[src/rtl/fifo_protocol_monitor.sv]
// Passive cycle-by-cycle checker for a synchronous FIFO. It keeps a shadow occupancy model and compares the DUT flags and handshakes with it.
// Define FIFO_MON_DATA_CHECK_EN to add a shadow memory and a read-data integrity check (bit 7).
module fifo_protocol_monitor #(
    parameter int DATA_WIDTH = 16,
    parameter int DEPTH      = 8,
    parameter int AF_TH      = DEPTH - 1,
    parameter int AE_TH      = 1,
    parameter int CNT_WIDTH  = 16
) (
    input  logic                         clk,
    input  logic                         rst_n,
    input  logic                         wr_en,
    input  logic                         rd_en,
    input  logic [DATA_WIDTH-1:0]        data_in,
    input  logic [DATA_WIDTH-1:0]        data_out,
    input  logic                         full,
    input  logic                         empty,
    input  logic                         almostfull,
    input  logic                         almostempty,
    input  logic                         wr_ack,
    input  logic                         overflow,
    input  logic                         underflow,
    input  logic                         clr_err,
    output logic [7:0]                   err_flags,
    output logic                         err_valid,
    output logic [7:0]                   first_err,
    output logic [CNT_WIDTH-1:0]         err_count,
    output logic [$clog2(DEPTH+1)-1:0]   occupancy
);

    localparam int OCC_W = $clog2(DEPTH + 1);

    localparam logic [OCC_W-1:0]     OCC_ZERO = {OCC_W{1'b0}};
    localparam logic [OCC_W-1:0]     OCC_ONE  = OCC_W'(1'b1);
    localparam logic [OCC_W-1:0]     DEPTH_C  = OCC_W'(DEPTH);
    localparam logic [OCC_W-1:0]     AF_C     = OCC_W'(AF_TH);
    localparam logic [OCC_W-1:0]     AE_C     = OCC_W'(AE_TH);
    localparam logic [CNT_WIDTH-1:0] CNT_ZERO = {CNT_WIDTH{1'b0}};
    localparam logic [CNT_WIDTH-1:0] CNT_ONE  = CNT_WIDTH'(1'b1);
    localparam logic [CNT_WIDTH-1:0] CNT_MAX  = {CNT_WIDTH{1'b1}};

    logic [OCC_W-1:0] count_r;
    logic [OCC_W-1:0] count_nxt_s;
    logic             wr_acc_s;
    logic             rd_acc_s;
    logic             exp_full_s;
    logic             exp_empty_s;
    logic             exp_af_s;
    logic             exp_ae_s;
    logic             exp_wr_ack_r;
    logic             exp_ovf_r;
    logic             exp_udf_r;
    logic [7:0]       check_s;
    logic             err_any_s;
    logic [7:0]       err_flags_r;
    logic             err_valid_r;
    logic [7:0]       first_err_r;
    logic [CNT_WIDTH-1:0] err_count_r;

    // Expected status flags and request acceptance, all decoded from the current shadow count.
    always_comb begin
        exp_full_s  = (count_r == DEPTH_C);
        exp_empty_s = (count_r == OCC_ZERO);
        exp_af_s    = (count_r == AF_C);
        exp_ae_s    = (count_r == AE_C);
        wr_acc_s    = wr_en && !exp_full_s;
        rd_acc_s    = rd_en && !exp_empty_s;
    end

    // Next shadow occupancy; a simultaneous accepted write and read cancel out.
    always_comb begin
        count_nxt_s = count_r;
        case ({wr_acc_s, rd_acc_s})
            2'b10:   count_nxt_s = count_r + OCC_ONE;
            2'b01:   count_nxt_s = count_r - OCC_ONE;
            default: count_nxt_s = count_r;
        endcase
    end

    // Shadow occupancy and expected registered handshakes for the next cycle.
    always_ff @(posedge clk) begin
        if (!rst_n) begin
            count_r      <= OCC_ZERO;
            exp_wr_ack_r <= 1'b0;
            exp_ovf_r    <= 1'b0;
            exp_udf_r    <= 1'b0;
        end else begin
            count_r      <= count_nxt_s;
            exp_wr_ack_r <= wr_acc_s;
            exp_ovf_r    <= wr_en && exp_full_s;
            // A read paired with a write at empty is absorbed by the write, so no underflow.
            exp_udf_r    <= rd_en && exp_empty_s && !wr_en;
        end
    end

`ifdef FIFO_MON_DATA_CHECK_EN
    localparam int PTR_W = (DEPTH > 1) ? $clog2(DEPTH) : 1;
    localparam logic [PTR_W-1:0] PTR_ZERO = {PTR_W{1'b0}};
    localparam logic [PTR_W-1:0] PTR_ONE  = PTR_W'(1'b1);
    localparam logic [PTR_W-1:0] PTR_LAST = PTR_W'(DEPTH - 1);

    logic [DATA_WIDTH-1:0] mem_r [DEPTH];
    logic [PTR_W-1:0]      wr_ptr_r;
    logic [PTR_W-1:0]      rd_ptr_r;
    logic                  exp_rd_valid_r;
    logic [DATA_WIDTH-1:0] exp_data_r;

    function automatic logic [PTR_W-1:0] next_ptr(input logic [PTR_W-1:0] ptr);
        return (ptr == PTR_LAST) ? PTR_ZERO : (ptr + PTR_ONE);
    endfunction

    // Shadow memory contents survive reset; only the pointers are cleared.
    always_ff @(posedge clk) begin
        if (rst_n && wr_acc_s) begin
            mem_r[wr_ptr_r] <= data_in;
        end else begin
            mem_r[wr_ptr_r] <= mem_r[wr_ptr_r];
        end
    end

    // Shadow pointers and the read data expected on data_out next cycle.
    always_ff @(posedge clk) begin
        if (!rst_n) begin
            wr_ptr_r       <= PTR_ZERO;
            rd_ptr_r       <= PTR_ZERO;
            exp_rd_valid_r <= 1'b0;
            exp_data_r     <= {DATA_WIDTH{1'b0}};
        end else begin
            exp_rd_valid_r <= rd_acc_s;
            if (wr_acc_s) begin
                wr_ptr_r <= next_ptr(wr_ptr_r);
            end else begin
                wr_ptr_r <= wr_ptr_r;
            end
            if (rd_acc_s) begin
                rd_ptr_r   <= next_ptr(rd_ptr_r);
                exp_data_r <= mem_r[rd_ptr_r];
            end else begin
                rd_ptr_r   <= rd_ptr_r;
                exp_data_r <= exp_data_r;
            end
        end
    end
`else
    logic unused_data_s;
    assign unused_data_s = ^{data_in, data_out};
`endif

    // Per-check mismatch vector for this edge.
    always_comb begin
        check_s    = 8'h00;
        check_s[0] = full        ^ exp_full_s;
        check_s[1] = empty       ^ exp_empty_s;
        check_s[2] = almostfull  ^ exp_af_s;
        check_s[3] = almostempty ^ exp_ae_s;
        check_s[4] = wr_ack      ^ exp_wr_ack_r;
        check_s[5] = overflow    ^ exp_ovf_r;
        check_s[6] = underflow   ^ exp_udf_r;
`ifdef FIFO_MON_DATA_CHECK_EN
        check_s[7] = exp_rd_valid_r && (data_out != exp_data_r);
`else
        check_s[7] = 1'b0;
`endif
        err_any_s  = |check_s;
    end

    // Error reporting; a failure in the same cycle as clr_err restarts the record with that failure.
    always_ff @(posedge clk) begin
        if (!rst_n) begin
            err_flags_r <= 8'h00;
            err_valid_r <= 1'b0;
            first_err_r <= 8'h00;
            err_count_r <= CNT_ZERO;
        end else begin
            err_valid_r <= err_any_s;
            if (clr_err) begin
                err_flags_r <= check_s;
                first_err_r <= check_s;
                err_count_r <= err_any_s ? CNT_ONE : CNT_ZERO;
            end else if (err_any_s) begin
                err_flags_r <= err_flags_r | check_s;
                first_err_r <= (first_err_r == 8'h00) ? check_s : first_err_r;
                err_count_r <= (err_count_r == CNT_MAX) ? err_count_r : (err_count_r + CNT_ONE);
            end else begin
                err_flags_r <= err_flags_r;
                first_err_r <= first_err_r;
                err_count_r <= err_count_r;
            end
        end
    end

    assign err_flags = err_flags_r;
    assign err_valid = err_valid_r;
    assign first_err = first_err_r;
    assign err_count = err_count_r;
    assign occupancy = count_r;

endmodule

[config.mk]
export PLATFORM = asap7
export DESIGN_NAME = fifo_protocol_monitor
export DESIGN_NICKNAME = d
export VERILOG_FILES = /design/src/rtl/fifo_protocol_monitor.sv
export SDC_FILE = /design/constraint.sdc
export NUM_CORES = 1
export LEC_CHECK = 0
export BUFFER_PORTS_ARGS = -buffer_cell BUFx2_ASAP7_75t_R
export CORE_ASPECT_RATIO = 1.25
export CORE_MARGIN = 1
export CORE_UTILIZATION = 50
export CORNER = TC
export DETAILED_ROUTE_END_ITERATION = 10
export PLACE_DENSITY = 0.84
export SETUP_SLACK_MARGIN = 30.0
export SYNTH_ARGS = -nofsm -noshare
export SYNTH_HDL_FRONTEND = slang
export SYNTH_SLANG_ARGS = --single-unit
[constraint.sdc]
# times in ps, capacitances in fF
create_clock -name clk -period 980 [get_ports clk]
set_input_delay 294 -clock clk [delete_from_list [all_inputs] [get_ports clk]]
set_output_delay 294 -clock clk [all_outputs]
set_load 2 [all_outputs]
==> results by group, run 1 <==
Worst setup path
  • Critical-path maximum fanout: 12
  • Arrival time worst endpoint: between 200 and 250 ps
  • Setup crit end: occupancy[3]
  • Worst setup EP type: output pin
  • Startpoint types: flip-flop
  • Critical Path Max Stage Delay: ~100 ps
  • Flop2flop setup slack: just under 600 ps
  • Critical Path Start: occupancy[3]
  • Crit path kind: reg -> out
  • R2R depth: 6
  • WP data required: just under 700 ps
  • CP Cell Sequence: INVx1 > BUFx2
  • CP max-delay cell: DFFHQNx1
  • Worst r2r dst: err_count[11]
  • Worst reg2reg startpoint: occupancy[0]

Route
  • M3 wire length: approximately 280 um
  • Iter 0 DRT Violations: 16
  • M2 wire length: 200 um
  • Vias: ~2300
  • Post-Route WL: ~560 um
  • Drt via density: between 6 and 7
  • Detail Route Antenna Nets: 0
  • DR pass1 iterations: 3
  • Avg WL per Cell: roughly 1.5 um
  • Number of remaining DRC errors: 0
  • Wire length on M4: 53 um

Global route
  • Total GRT Usage: under 10%
  • Largest net degree at the start of global routing: 33
  • M3 Resource Use GR: around 14%
  • Busiest layer in global routing: M2
  • Gr ovfl total: 0
  • M2 Usage GRT: 14.87%
  • Vias in the first global route: ~2200
  • M4 global-route usage: under 10%
  • Global-route wire length before repair: roughly 920 um

STA
  • Setup slack after layout: 452.3 ps
  • Setup TNS: 0 ps
  • RSZ-0062 raised after global routing: false
  • Final setup vio count: 0
  • Rel. slew slack: ~60%
  • FMAX: ~1.9 GHz
  • Fin crit share: 53.85%
  • Slew Viols, Final: 0
  • Hold Vio Cnt, Final: 0
  • Final Critical Period: 527.7 ps
  • Final setup skew: between 5 and 6 ps
  • Worst Tran Pin Value: around 120 ps

Placement
  • Post-DP HPWL: 428.6 um
  • Area after DPL: 35.01 um2
  • Placer Congestion: 0.5248
  • Port bufs: 46
  • Dpl ws: roughly 410 ps

Synth
  • Post-Syn Area: ~31 um2
  • Post-Synthesis Cells: 257
  • Synth warn: 1
  • Mapped Avg Cell Area: between 0.1 and 0.15 um2
  • Unique cell type count in the Yosys netlist: 34
  • Yosys reg bits: 38
  • Sequential cell area fraction in the yosys report: roughly 35%

Floorplan
  • Starting Density: around half
  • Core Area: about 60 um2
  • Die width: about 9.1 um
  • Die H: ~11 um
  • Die area: approximately 98 um2
  • I/O pin total: 81
  • Row cnt: 32

Clocking
  • Hold_buf cts: 0
  • Worst skew pair latency: between 50 and 60 ps
  • Clk root buf: BUFx2
  • Num CTS Buffers: 5
  • Post-CTS sizing: 0
  • CTS tree: built
  • CTS sink count: 38
  • Setup bufs post-CTS: 0
  • Clock Tree Buf Depth: 2
  • Worst-path clk slew: approximately 37 ps
  • Htree depth: 2

Layout
  • # diodes: 0
  • Final instance area: between 30 and 40 um2
  • Fraction of layout cells with a size suffix above 1: between 40% and 50%
  • Area Growth Syn to Fin: 15.69%
  • Nets@finish: ~340

Worst hold path
  • Hold/Removal Path Class: reg -> reg
  • Hold depth: 2

Power
  • Maximum VDD drop: 759.1 uV
  • Total power: between 100 and 150 uW
  • Pwr Density: about 3600 nW/um2
  • Lkg Pwr: ~32 nW

Run
  • Max-Cap Viols: 0

Run status
  • Outcome: completed
-- cell usage after synthesis, drive strengths merged --
cell type   n  area, um2
OA31        2     0.4374
OR2         9     0.7873
NAND3       1     0.1604
NAND2       5     0.4374
OAI22       1     0.1458
NOR3        4     0.6415
INV        44      1.939
AND2       12      1.108
OAI21       5     0.5832
TIELO       1    0.04374
OA211       5     0.5832
AO32        5     0.5832
XNOR2       6     0.9623
OA21       30      3.062
AND4       11      1.123
AND5        5     0.5832
OR5         2     0.2333
DFFHQN     38      11.08
XOR2        2     0.3208
OR4         4     0.4082
NOR2       15      1.312
BUF        16      1.487
AOI21       3     0.3499
AOI22       1     0.1458
OR3        12      1.050
AO22        1     0.1312
AO21        7     0.6415
AND3       10     0.8894
-- layout make-up --
cell class,count,area [um2]
flip-flops and latches,38,11.08
repair buffers,46,3.353
fillers,339,24.52
inverters,44,1.939
clock buffers,8,1.123
tie cells,2,0.08748
well taps,64,1.866
multi-input cells,158,16.68
-- flip-flops by register name, summed over array words and instances (netlist names) --
signal        flops
err_flags         7
err_count        16
exp_udf_r         1
exp_ovf_r         1
first_err         7
occupancy         4
err_valid         1
exp_wr_ack_r      1
-- cell usage in the layout (no fill, tap or decap), types with 2 or more instances in the layout --
cell,Yosys,routed
BUFx2,10,51
INVx1,43,43
DFFHQNx1,38,38
OA21x2,30,30
NOR2x1,15,15
OR3x1,12,12
AND4x1,11,11
AND2x2,11,11
OR2x2,9,9
AND3x1,9,9
XNOR2x2,6,6
AND5x1,5,5
AO21x1,5,5
AO32x1,5,5
NAND2x1,5,5
OA211x2,5,5
OAI21x1,5,5
OR4x1,4,4
NOR3x1,4,4
AOI21x1,3,3
XOR2x2,2,2
OA31x2,2,2
OR5x1,2,2
AO21x2,2,2
TIELOx1,1,2
-- worst min path at each step --
stage            startpoint            to  slack [ps]
6_report       err_flags[0]  err_flags[0]          71
5_1_grt        first_err[5]  first_err[5]          74
4_1_cts        first_err[5]  first_err[5]          72
3_5_place_dp   first_err[5]  first_err[5]          73
3_3_place_gp   first_err[5]  first_err[5]          72
2_1_floorplan  err_flags[0]  err_flags[0]          68
-- logic make-up after synthesis --
logic type,after synthesis,share of synthesized area (%)
other,1,0.1401
and+or+nand+nor,90,27.96
AOI/OAI and AO/OA,60,21.34
DFF,38,35.48
xor gates and xnor gates,8,4.108
buffers and inverters,60,10.97
-- layer usage --
metal | vias up | part of all wire (%)
M7 | - | 0
M6 | 0 | 0
M5 | 0 | 3.8
M4 | 30 | 9.5
M3 | 121 | 50
M2 | 1193 | 36
M1 | 941 | -
-- worst max-delay path: cells and delay by family, from the launching register on --
kind	cells	cell delay [ps]
buffers and inverters	2	78
flip-flops	1	100
-- power breakdown --
part	switching [mW]	total, mW	internal [mW]
sequential	0.00509	0.0564	0.0513
combinational	0.0168	0.0355	0.0187
clock	0.0157	0.0371	0.0214
total	0.0376	0.129	0.0913
-- through the flow --
stage | hold WS [ps] | util (%) | std cells
after CTS | 71.51 | 59.57 | 360
after global placement | 72.13 | 57.72 | 352
after global routing | 74.40 | 59.57 | 360
after detailed placement | 72.63 | 57.72 | 352
after floorplan | 67.82 | - | 258
final | 71.04 | 59.57 | 360
No activity file was read; power rests on OpenSTA's default activity.
==> run 2: changes to the inputs <==
--- a/config.mk
+++ b/config.mk
@@ -8,10 +8,10 @@
 export BUFFER_PORTS_ARGS = -buffer_cell BUFx2_ASAP7_75t_R
 export CORE_ASPECT_RATIO = 1.25
 export CORE_MARGIN = 1
-export CORE_UTILIZATION = 50
+export CORE_UTILIZATION = 47
 export CORNER = TC
 export DETAILED_ROUTE_END_ITERATION = 10
-export PLACE_DENSITY = 0.84
+export PLACE_DENSITY = 0.83
 export SETUP_SLACK_MARGIN = 30.0
 export SYNTH_ARGS = -nofsm -noshare
 export SYNTH_HDL_FRONTEND = slang
==> constraint.sdc (replaced) <==
# times in ps, capacitances in fF
create_clock -name clk -period 440 [get_ports clk]
set_input_delay 132 -clock clk [delete_from_list [all_inputs] [get_ports clk]]
set_output_delay 132 -clock clk [all_outputs]
set_load 2 [all_outputs]
==> run 2 against run 1 <==
- cell count increased by 2.2%
- count of clock-buffer cells in the layout decreased by 2
- global-route usage decreased by 0.33 points
- sequential power increased by 120%
- non-clock buffer count increased by 6
- critical path depth increased by 5
- flip-flop and latch count unchanged
==> results by group, run 2 (synthesis results as in run 1) <==
Run status
  • Outcome: completed

Global route
  • Total GRT Usage: about 6.8%
  • Gr ovfl total: 0
  • Global-route wire length before repair: ~920 um
  • Vias in the first global route: 2152
  • Largest net degree at the start of global routing: 22

Power
  • Maximum VDD drop: roughly 1900 uV
  • Clock power share: 20.5%
  • P_sw: about 85 uW
  • Pwr Density: between 7000 and 8000 nW/um2
  • Lkg Pwr: between 30 and 40 nW
  • Logic pwr share: between 30% and 40%
  • Switch share: between 30% and 40%
  • Internal: around 170 uW
  • Sequential cell fraction of total power: a little under half

Worst setup path
  • CP delay by family, top: simple AND/OR/NAND/NOR gates
  • CP max-delay cell: DFFHQNx1
  • WP data required: a little under 500 ps
  • Startpoint types: flip-flop
  • Crit path kind: reg -> reg
  • Worst setup EP type: flip-flop
  • Arrival time worst endpoint: 409 ps
  • Critical Path Max Stage Delay: approximately 93 ps
  • Critical-path maximum fanout: 12
  • CP Cell Sequence: AND3x2 > AND3x1 > NOR3x1 > AO32x1 > BUFx3 > OR5x1 > OAI21x1
  • Buf+Inv Stages, Crit Path: 1

Layout
  • Nets@finish: about 350
  • Fillers: around 370
  • # diodes: 0
  • Area Growth Syn to Fin: 15.97%
  • Most frequent cells in the layout: BUFx2, INVx1, DFFHQNx1
  • Fraction of layout cells with a size suffix above 1: between 40% and 50%
  • Max reg flops: 16
  • Final instance area: about 36 um2
  • Commonest non-fill, non-tap cell in the layout: BUFx2

Floorplan
  • Starting Density: roughly half
  • Die width: between 9 and 10 um
  • Die area: just over 100 um2
  • I/O pin total: 81
  • Core Area: 64.47 um2
  • Row cnt: 33
  • Die H: approximately 11 um

Clocking
  • Setup bufs post-CTS: 0
  • Worst skew pair latency: approximately 55 ps
  • Hold_buf cts: 0
  • Num CTS Buffers: 5
  • Clk root buf: BUFx2
  • CTS sink count: 38
  • Post-CTS sizing: 0
  • Clock Tree Buf Depth: 2
  • CTS tree: built
  • Htree depth: 2
  • Worst-path clk slew: between 30 and 40 ps

STA
  • Slew Viols, Final: 0
  • Worst Tran Pin Value: around 87 ps
  • Final Critical Period: 369.1 ps
  • Fin crit share: between 80 and 90%
  • Final setup vio count: 0
  • Hold Vio Cnt, Final: 0
  • Setup TNS: 0 ps
  • FMAX: between 2 and 3 GHz
  • Rel. slew slack: between 70% and 80%
  • RSZ-0062 raised after global routing: false
  • Final setup skew: just over 6 ps

Placement
  • Placer Congestion: approximately 0.51
  • Port bufs: 46
  • Post-DP HPWL: 438.6 um
  • Area after DPL: between 30 and 40 um2

Run
  • Max-Cap Viols: 0

Route
  • DR pass1 iterations: 4
  • Avg WL per Cell: between 1.5 and 2 um
  • Vias: 2292
  • Drt via density: approximately 6.2
  • Detail Route Antenna Nets: 0
  • Iter 0 DRT Violations: 53
  • Number of remaining DRC errors: 0
  • Post-Route WL: 557 um

Worst hold path
  • Hold/Removal Path Class: reg -> reg
[run 2: cell types whose count changed in the layout (fill, tap and decap cells not counted), sizes merged]
cell,change
BUF,+4
INV,+2
[run 2: layout make-up]
class	count	area [um2]	area share, %
clock buffer	6	0.4811	1.329
clock inverter	2	0.1458	0.4026
inverter	44	1.939	5.354
multi-input combinational	158	16.68	46.05
sequential	38	11.08	30.60
tap	66	1.925	5.314
tie	2	0.08748	0.2415
timing repair buffer	52	3.878	10.71
[run 2: metrics by stage]
stage	hold WS, ps	std cells	total power, mW	util [%]	worst slack, ps
floorplan	67.82	258	0.1979	-	80.01
global placement	69.71	360	0.2103	55.20	49.92
detailed placement	69.98	360	0.2111	55.20	46.47
CTS	68.89	368	0.2602	56.17	71.06
global route	72.69	368	0.2667	56.17	59.96
finish	69.11	368	0.2595	56.17	70.91
[run 2: path summary, 6_finish.rpt]
path,cells after the start,end,slack [ps],start
min reg2reg,2,err_flags[0],69,err_flags[0]
min,2,err_flags[0],69,err_flags[0]
max reg2reg,7,err_count[11],71,occupancy[0]
max,7,err_count[11],71,occupancy[0]
[run 2: power groups by stage]
stage | Clock, mW | Sequential [mW] | Combinational (mW)
finish | 0.0533 | 0.124 | 0.0823
global route | 0.0557 | 0.125 | 0.0862
CTS | 0.0535 | 0.124 | 0.0827
detailed placement | 0 | 0.129 | 0.0825
global placement | 0 | 0.129 | 0.0818
floorplan | 0 | 0.124 | 0.0738
[run 2: layer usage]
layer | GRT usage (%) | routed length (um) | vias up
M1 | - | - | 953
M2 | 13.89 | 205 | 1181
M3 | 14.21 | 276 | 128
M4 | 1.927 | 44 | 30
M5 | 2.946 | 31 | 0
M6 | 0 | 0 | 0
M7 | 0 | 0 | -
[run 2: tightest hold or removal path, delay by kind of cell (launching register included)]
kind	cells	cell delay, ps
flip-flops	1	57
AO/OA/AOI/OAI	1	24
AND/OR/NAND/NOR	1	8
==> run 3: changes to the inputs <==
--- a/config.mk
+++ b/config.mk
@@ -8,10 +8,10 @@
 export BUFFER_PORTS_ARGS = -buffer_cell BUFx2_ASAP7_75t_R
 export CORE_ASPECT_RATIO = 1.25
 export CORE_MARGIN = 1
-export CORE_UTILIZATION = 47
+export CORE_UTILIZATION = 50
 export CORNER = TC
 export DETAILED_ROUTE_END_ITERATION = 10
-export PLACE_DENSITY = 0.83
+export PLACE_DENSITY = 0.84
 export SETUP_SLACK_MARGIN = 30.0
 export SYNTH_ARGS = -nofsm -noshare
 export SYNTH_HDL_FRONTEND = slang
==> constraint.sdc (replaced) <==
# times in ps, capacitances in fF
create_clock -name clk -period 340 [get_ports clk]
set_input_delay 102 -clock clk [delete_from_list [all_inputs] [get_ports clk]]
set_output_delay 102 -clock clk [all_outputs]
set_load 2 [all_outputs]
==> run 3 against run 2 <==
- sequential power is 27% higher
- sequential share of layout area shrank 1.2 points
- critical endpoint unchanged
- global-route usage increased by 0.64 points
- critical path type unchanged
- combinational power up 52%
- non-clock buffer count rose by 16
- flip-flop and latch count unchanged
==> results by group, run 3 (synthesis results as in run 1) <==
Run status
  • Outcome: completed

Power
  • Lkg Pwr: 35.56 nW
  • Internal: about 250 uW
  • P_sw: between 100 and 150 uW
  • Switch share: between 30% and 40%
  • Pwr Density: 9510 nW/um2
  • Sequential cell fraction of total power: 43.8%
  • Logic pwr share: 34.6%
  • Clock power share: about 22%
  • Maximum VDD drop: between 2000 and 3000 uV

Layout
  • Final instance area: roughly 38 um2
  • Core Util, Final: 62.45%
  • # diodes: 0
  • Non-Filler Instances: between 300 and 400
  • Most frequent cells in the layout: BUFx2, INVx1, DFFHQNx1
  • Fraction of layout cells with a size suffix above 1: 47.80%
  • Max reg flops: 16
  • Area Growth Syn to Fin: 21.29%
  • Commonest non-fill, non-tap cell in the layout: BUFx2
  • Nets@finish: approximately 360

STA
  • Final setup vio count: 0
  • Rel. slew slack: 83.40%
  • Slew Viols, Final: 0
  • Worst Tran Pin Value: 53.13 ps
  • Setup TNS: 0 ps
  • Hold Vio Cnt, Final: 0
  • RSZ-0062 raised after global routing: true
  • Final setup skew: about 5.8 ps
  • Setup slack after layout: between 20 and 30 ps
  • Final Critical Period: a little over 300 ps
  • FMAX: 3.223 GHz
  • Fin crit share: 91.25%

Global route
  • Largest net degree at the start of global routing: 24
  • Total GRT Usage: 7.419%
  • Vias in the first global route: roughly 2200
  • Global-route wire length before repair: roughly 940 um
  • Gr ovfl total: 0

Worst setup path
  • R2R depth: 7
  • Worst r2r dst: err_count[11]
  • CP max-delay cell: DFFHQNx1
  • Critical Path Max Stage Delay: ~74 ps
  • Arrival time worst endpoint: 353 ps
  • Flop2flop setup slack: between 20 and 30 ps
  • Critical-path maximum fanout: 16
  • Worst reg2reg startpoint: occupancy[3]
  • Startpoint types: flip-flop
  • CP Cell Sequence: BUFx3 > AND5x1 > NOR3x1 > AO32x1 > BUFx6f > OR5x1 > OAI21x1
  • Buf+Inv Stages, Crit Path: 2
  • WP data required: approximately 380 ps
  • Worst setup EP type: flip-flop
  • Crit path kind: reg -> reg
  • CP delay by family, top: simple AND/OR/NAND/NOR gates

Placement
  • Dpl ws: -6.385 ps
  • Area after DPL: ~36 um2
  • Port bufs: 46
  • Post-DP HPWL: 453.1 um
  • Dpl cells: 366
  • Placer Congestion: roughly 0.55

Run
  • Max-Cap Viols: 0

Route
  • M2 wire length: about 220 um
  • Detail Route Antenna Nets: 0
  • Post-Route WL: about 590 um
  • Avg WL per Cell: between 1.5 and 2 um
  • Drt via density: roughly 6.2
  • M3 wire length: ~300 um
  • Wire length on M4: around 45 um
  • Iter 0 DRT Violations: 21
  • Number of remaining DRC errors: 0
  • Vias: roughly 2400
  • DR pass1 iterations: 3

Floorplan
  • Die width: 9.068 um
  • I/O pin total: roughly 80
  • Row cnt: 32
  • Core Area: 60.65 um2
  • Starting Density: around 51%
  • Die area: just under 100 um2
  • Die H: approximately 11 um

Clocking
  • CTS sink count: 38
  • Hold_buf cts: 0
  • Worst skew pair latency: about 53 ps
  • Clock Tree Buf Depth: 2
  • Num CTS Buffers: 5
  • Clk root buf: BUFx2
  • Worst-path clk slew: around 34 ps
  • CTS tree: built
  • Htree depth: 2

Worst hold path
  • Hold Crit Endpoint: exp_wr_ack_r
  • Hold_sp: wr_en
  • Hold/Removal Path Class: in -> reg
  • Hold depth: 2
[run 3: final cells by class]
class	count	area (um2)
Sequential cell	38	11.12
Tap cell	64	1.866
Multi-Input combinational cell	158	16.68
Inverter	44	1.983
Tie cell	2	0.08748
Timing Repair Buffer	68	5.380
Fill cell	325	22.77
Clock buffer	8	0.7582
[run 3: worst max-delay path by stage]
stage / startpoint / end / cells past startpoint
final: occupancy[3] / err_count[11] / 7
after global placement: overflow / err_count[14] / 7
after CTS: occupancy[1] / err_count[14] / 6
after global routing: occupancy[3] / err_count[11] / 7
after floorplan: overflow / err_count[14] / 6
after detailed placement: overflow / err_count[14] / 7
[run 3: repair_timing]
item                                    CTS  global route
hold endpoints to repair                  0             0
gates resized for setup                   4             2
setup buffers                             1             7
endpoints found under the setup margin    6            10
[run 3: worst register-to-register path: cells and delay by family, from the launching register on]
family	cells	stage delay, ps
compound gates	2	45
buf+inv	2	54
simple gates	3	127
flops	1	74
[run 3: per-layer routing]
layer,share of wire (%),GRT usage [%],vias to the layer above
M7,0,0,-
M6,0,0,0
M5,3.9,2.820,0
M4,7.6,2.592,31
M3,51,15.67,117
M2,37,14.93,1250
M1,-,-,985
[run 3: power by group through the flow]
stage	registers (mW)	logic [mW]	clock network, mW
after floorplan	0.161	0.0957	0
after global placement	0.165	0.113	0
after detailed placement	0.166	0.114	0
after CTS	0.160	0.117	0.0784
after global routing	0.158	0.130	0.0821
final	0.158	0.125	0.0779
[run 3: stage by stage]
step | total power [mW] | hold WS [ps]
2_1_floorplan | 0.2562 | 67.82
3_3_place_gp | 0.2783 | 71.59
3_5_place_dp | 0.2797 | 72.98
4_1_cts | 0.3554 | 68.18
5_1_grt | 0.3705 | 66.18
6_report | 0.3602 | 69.09
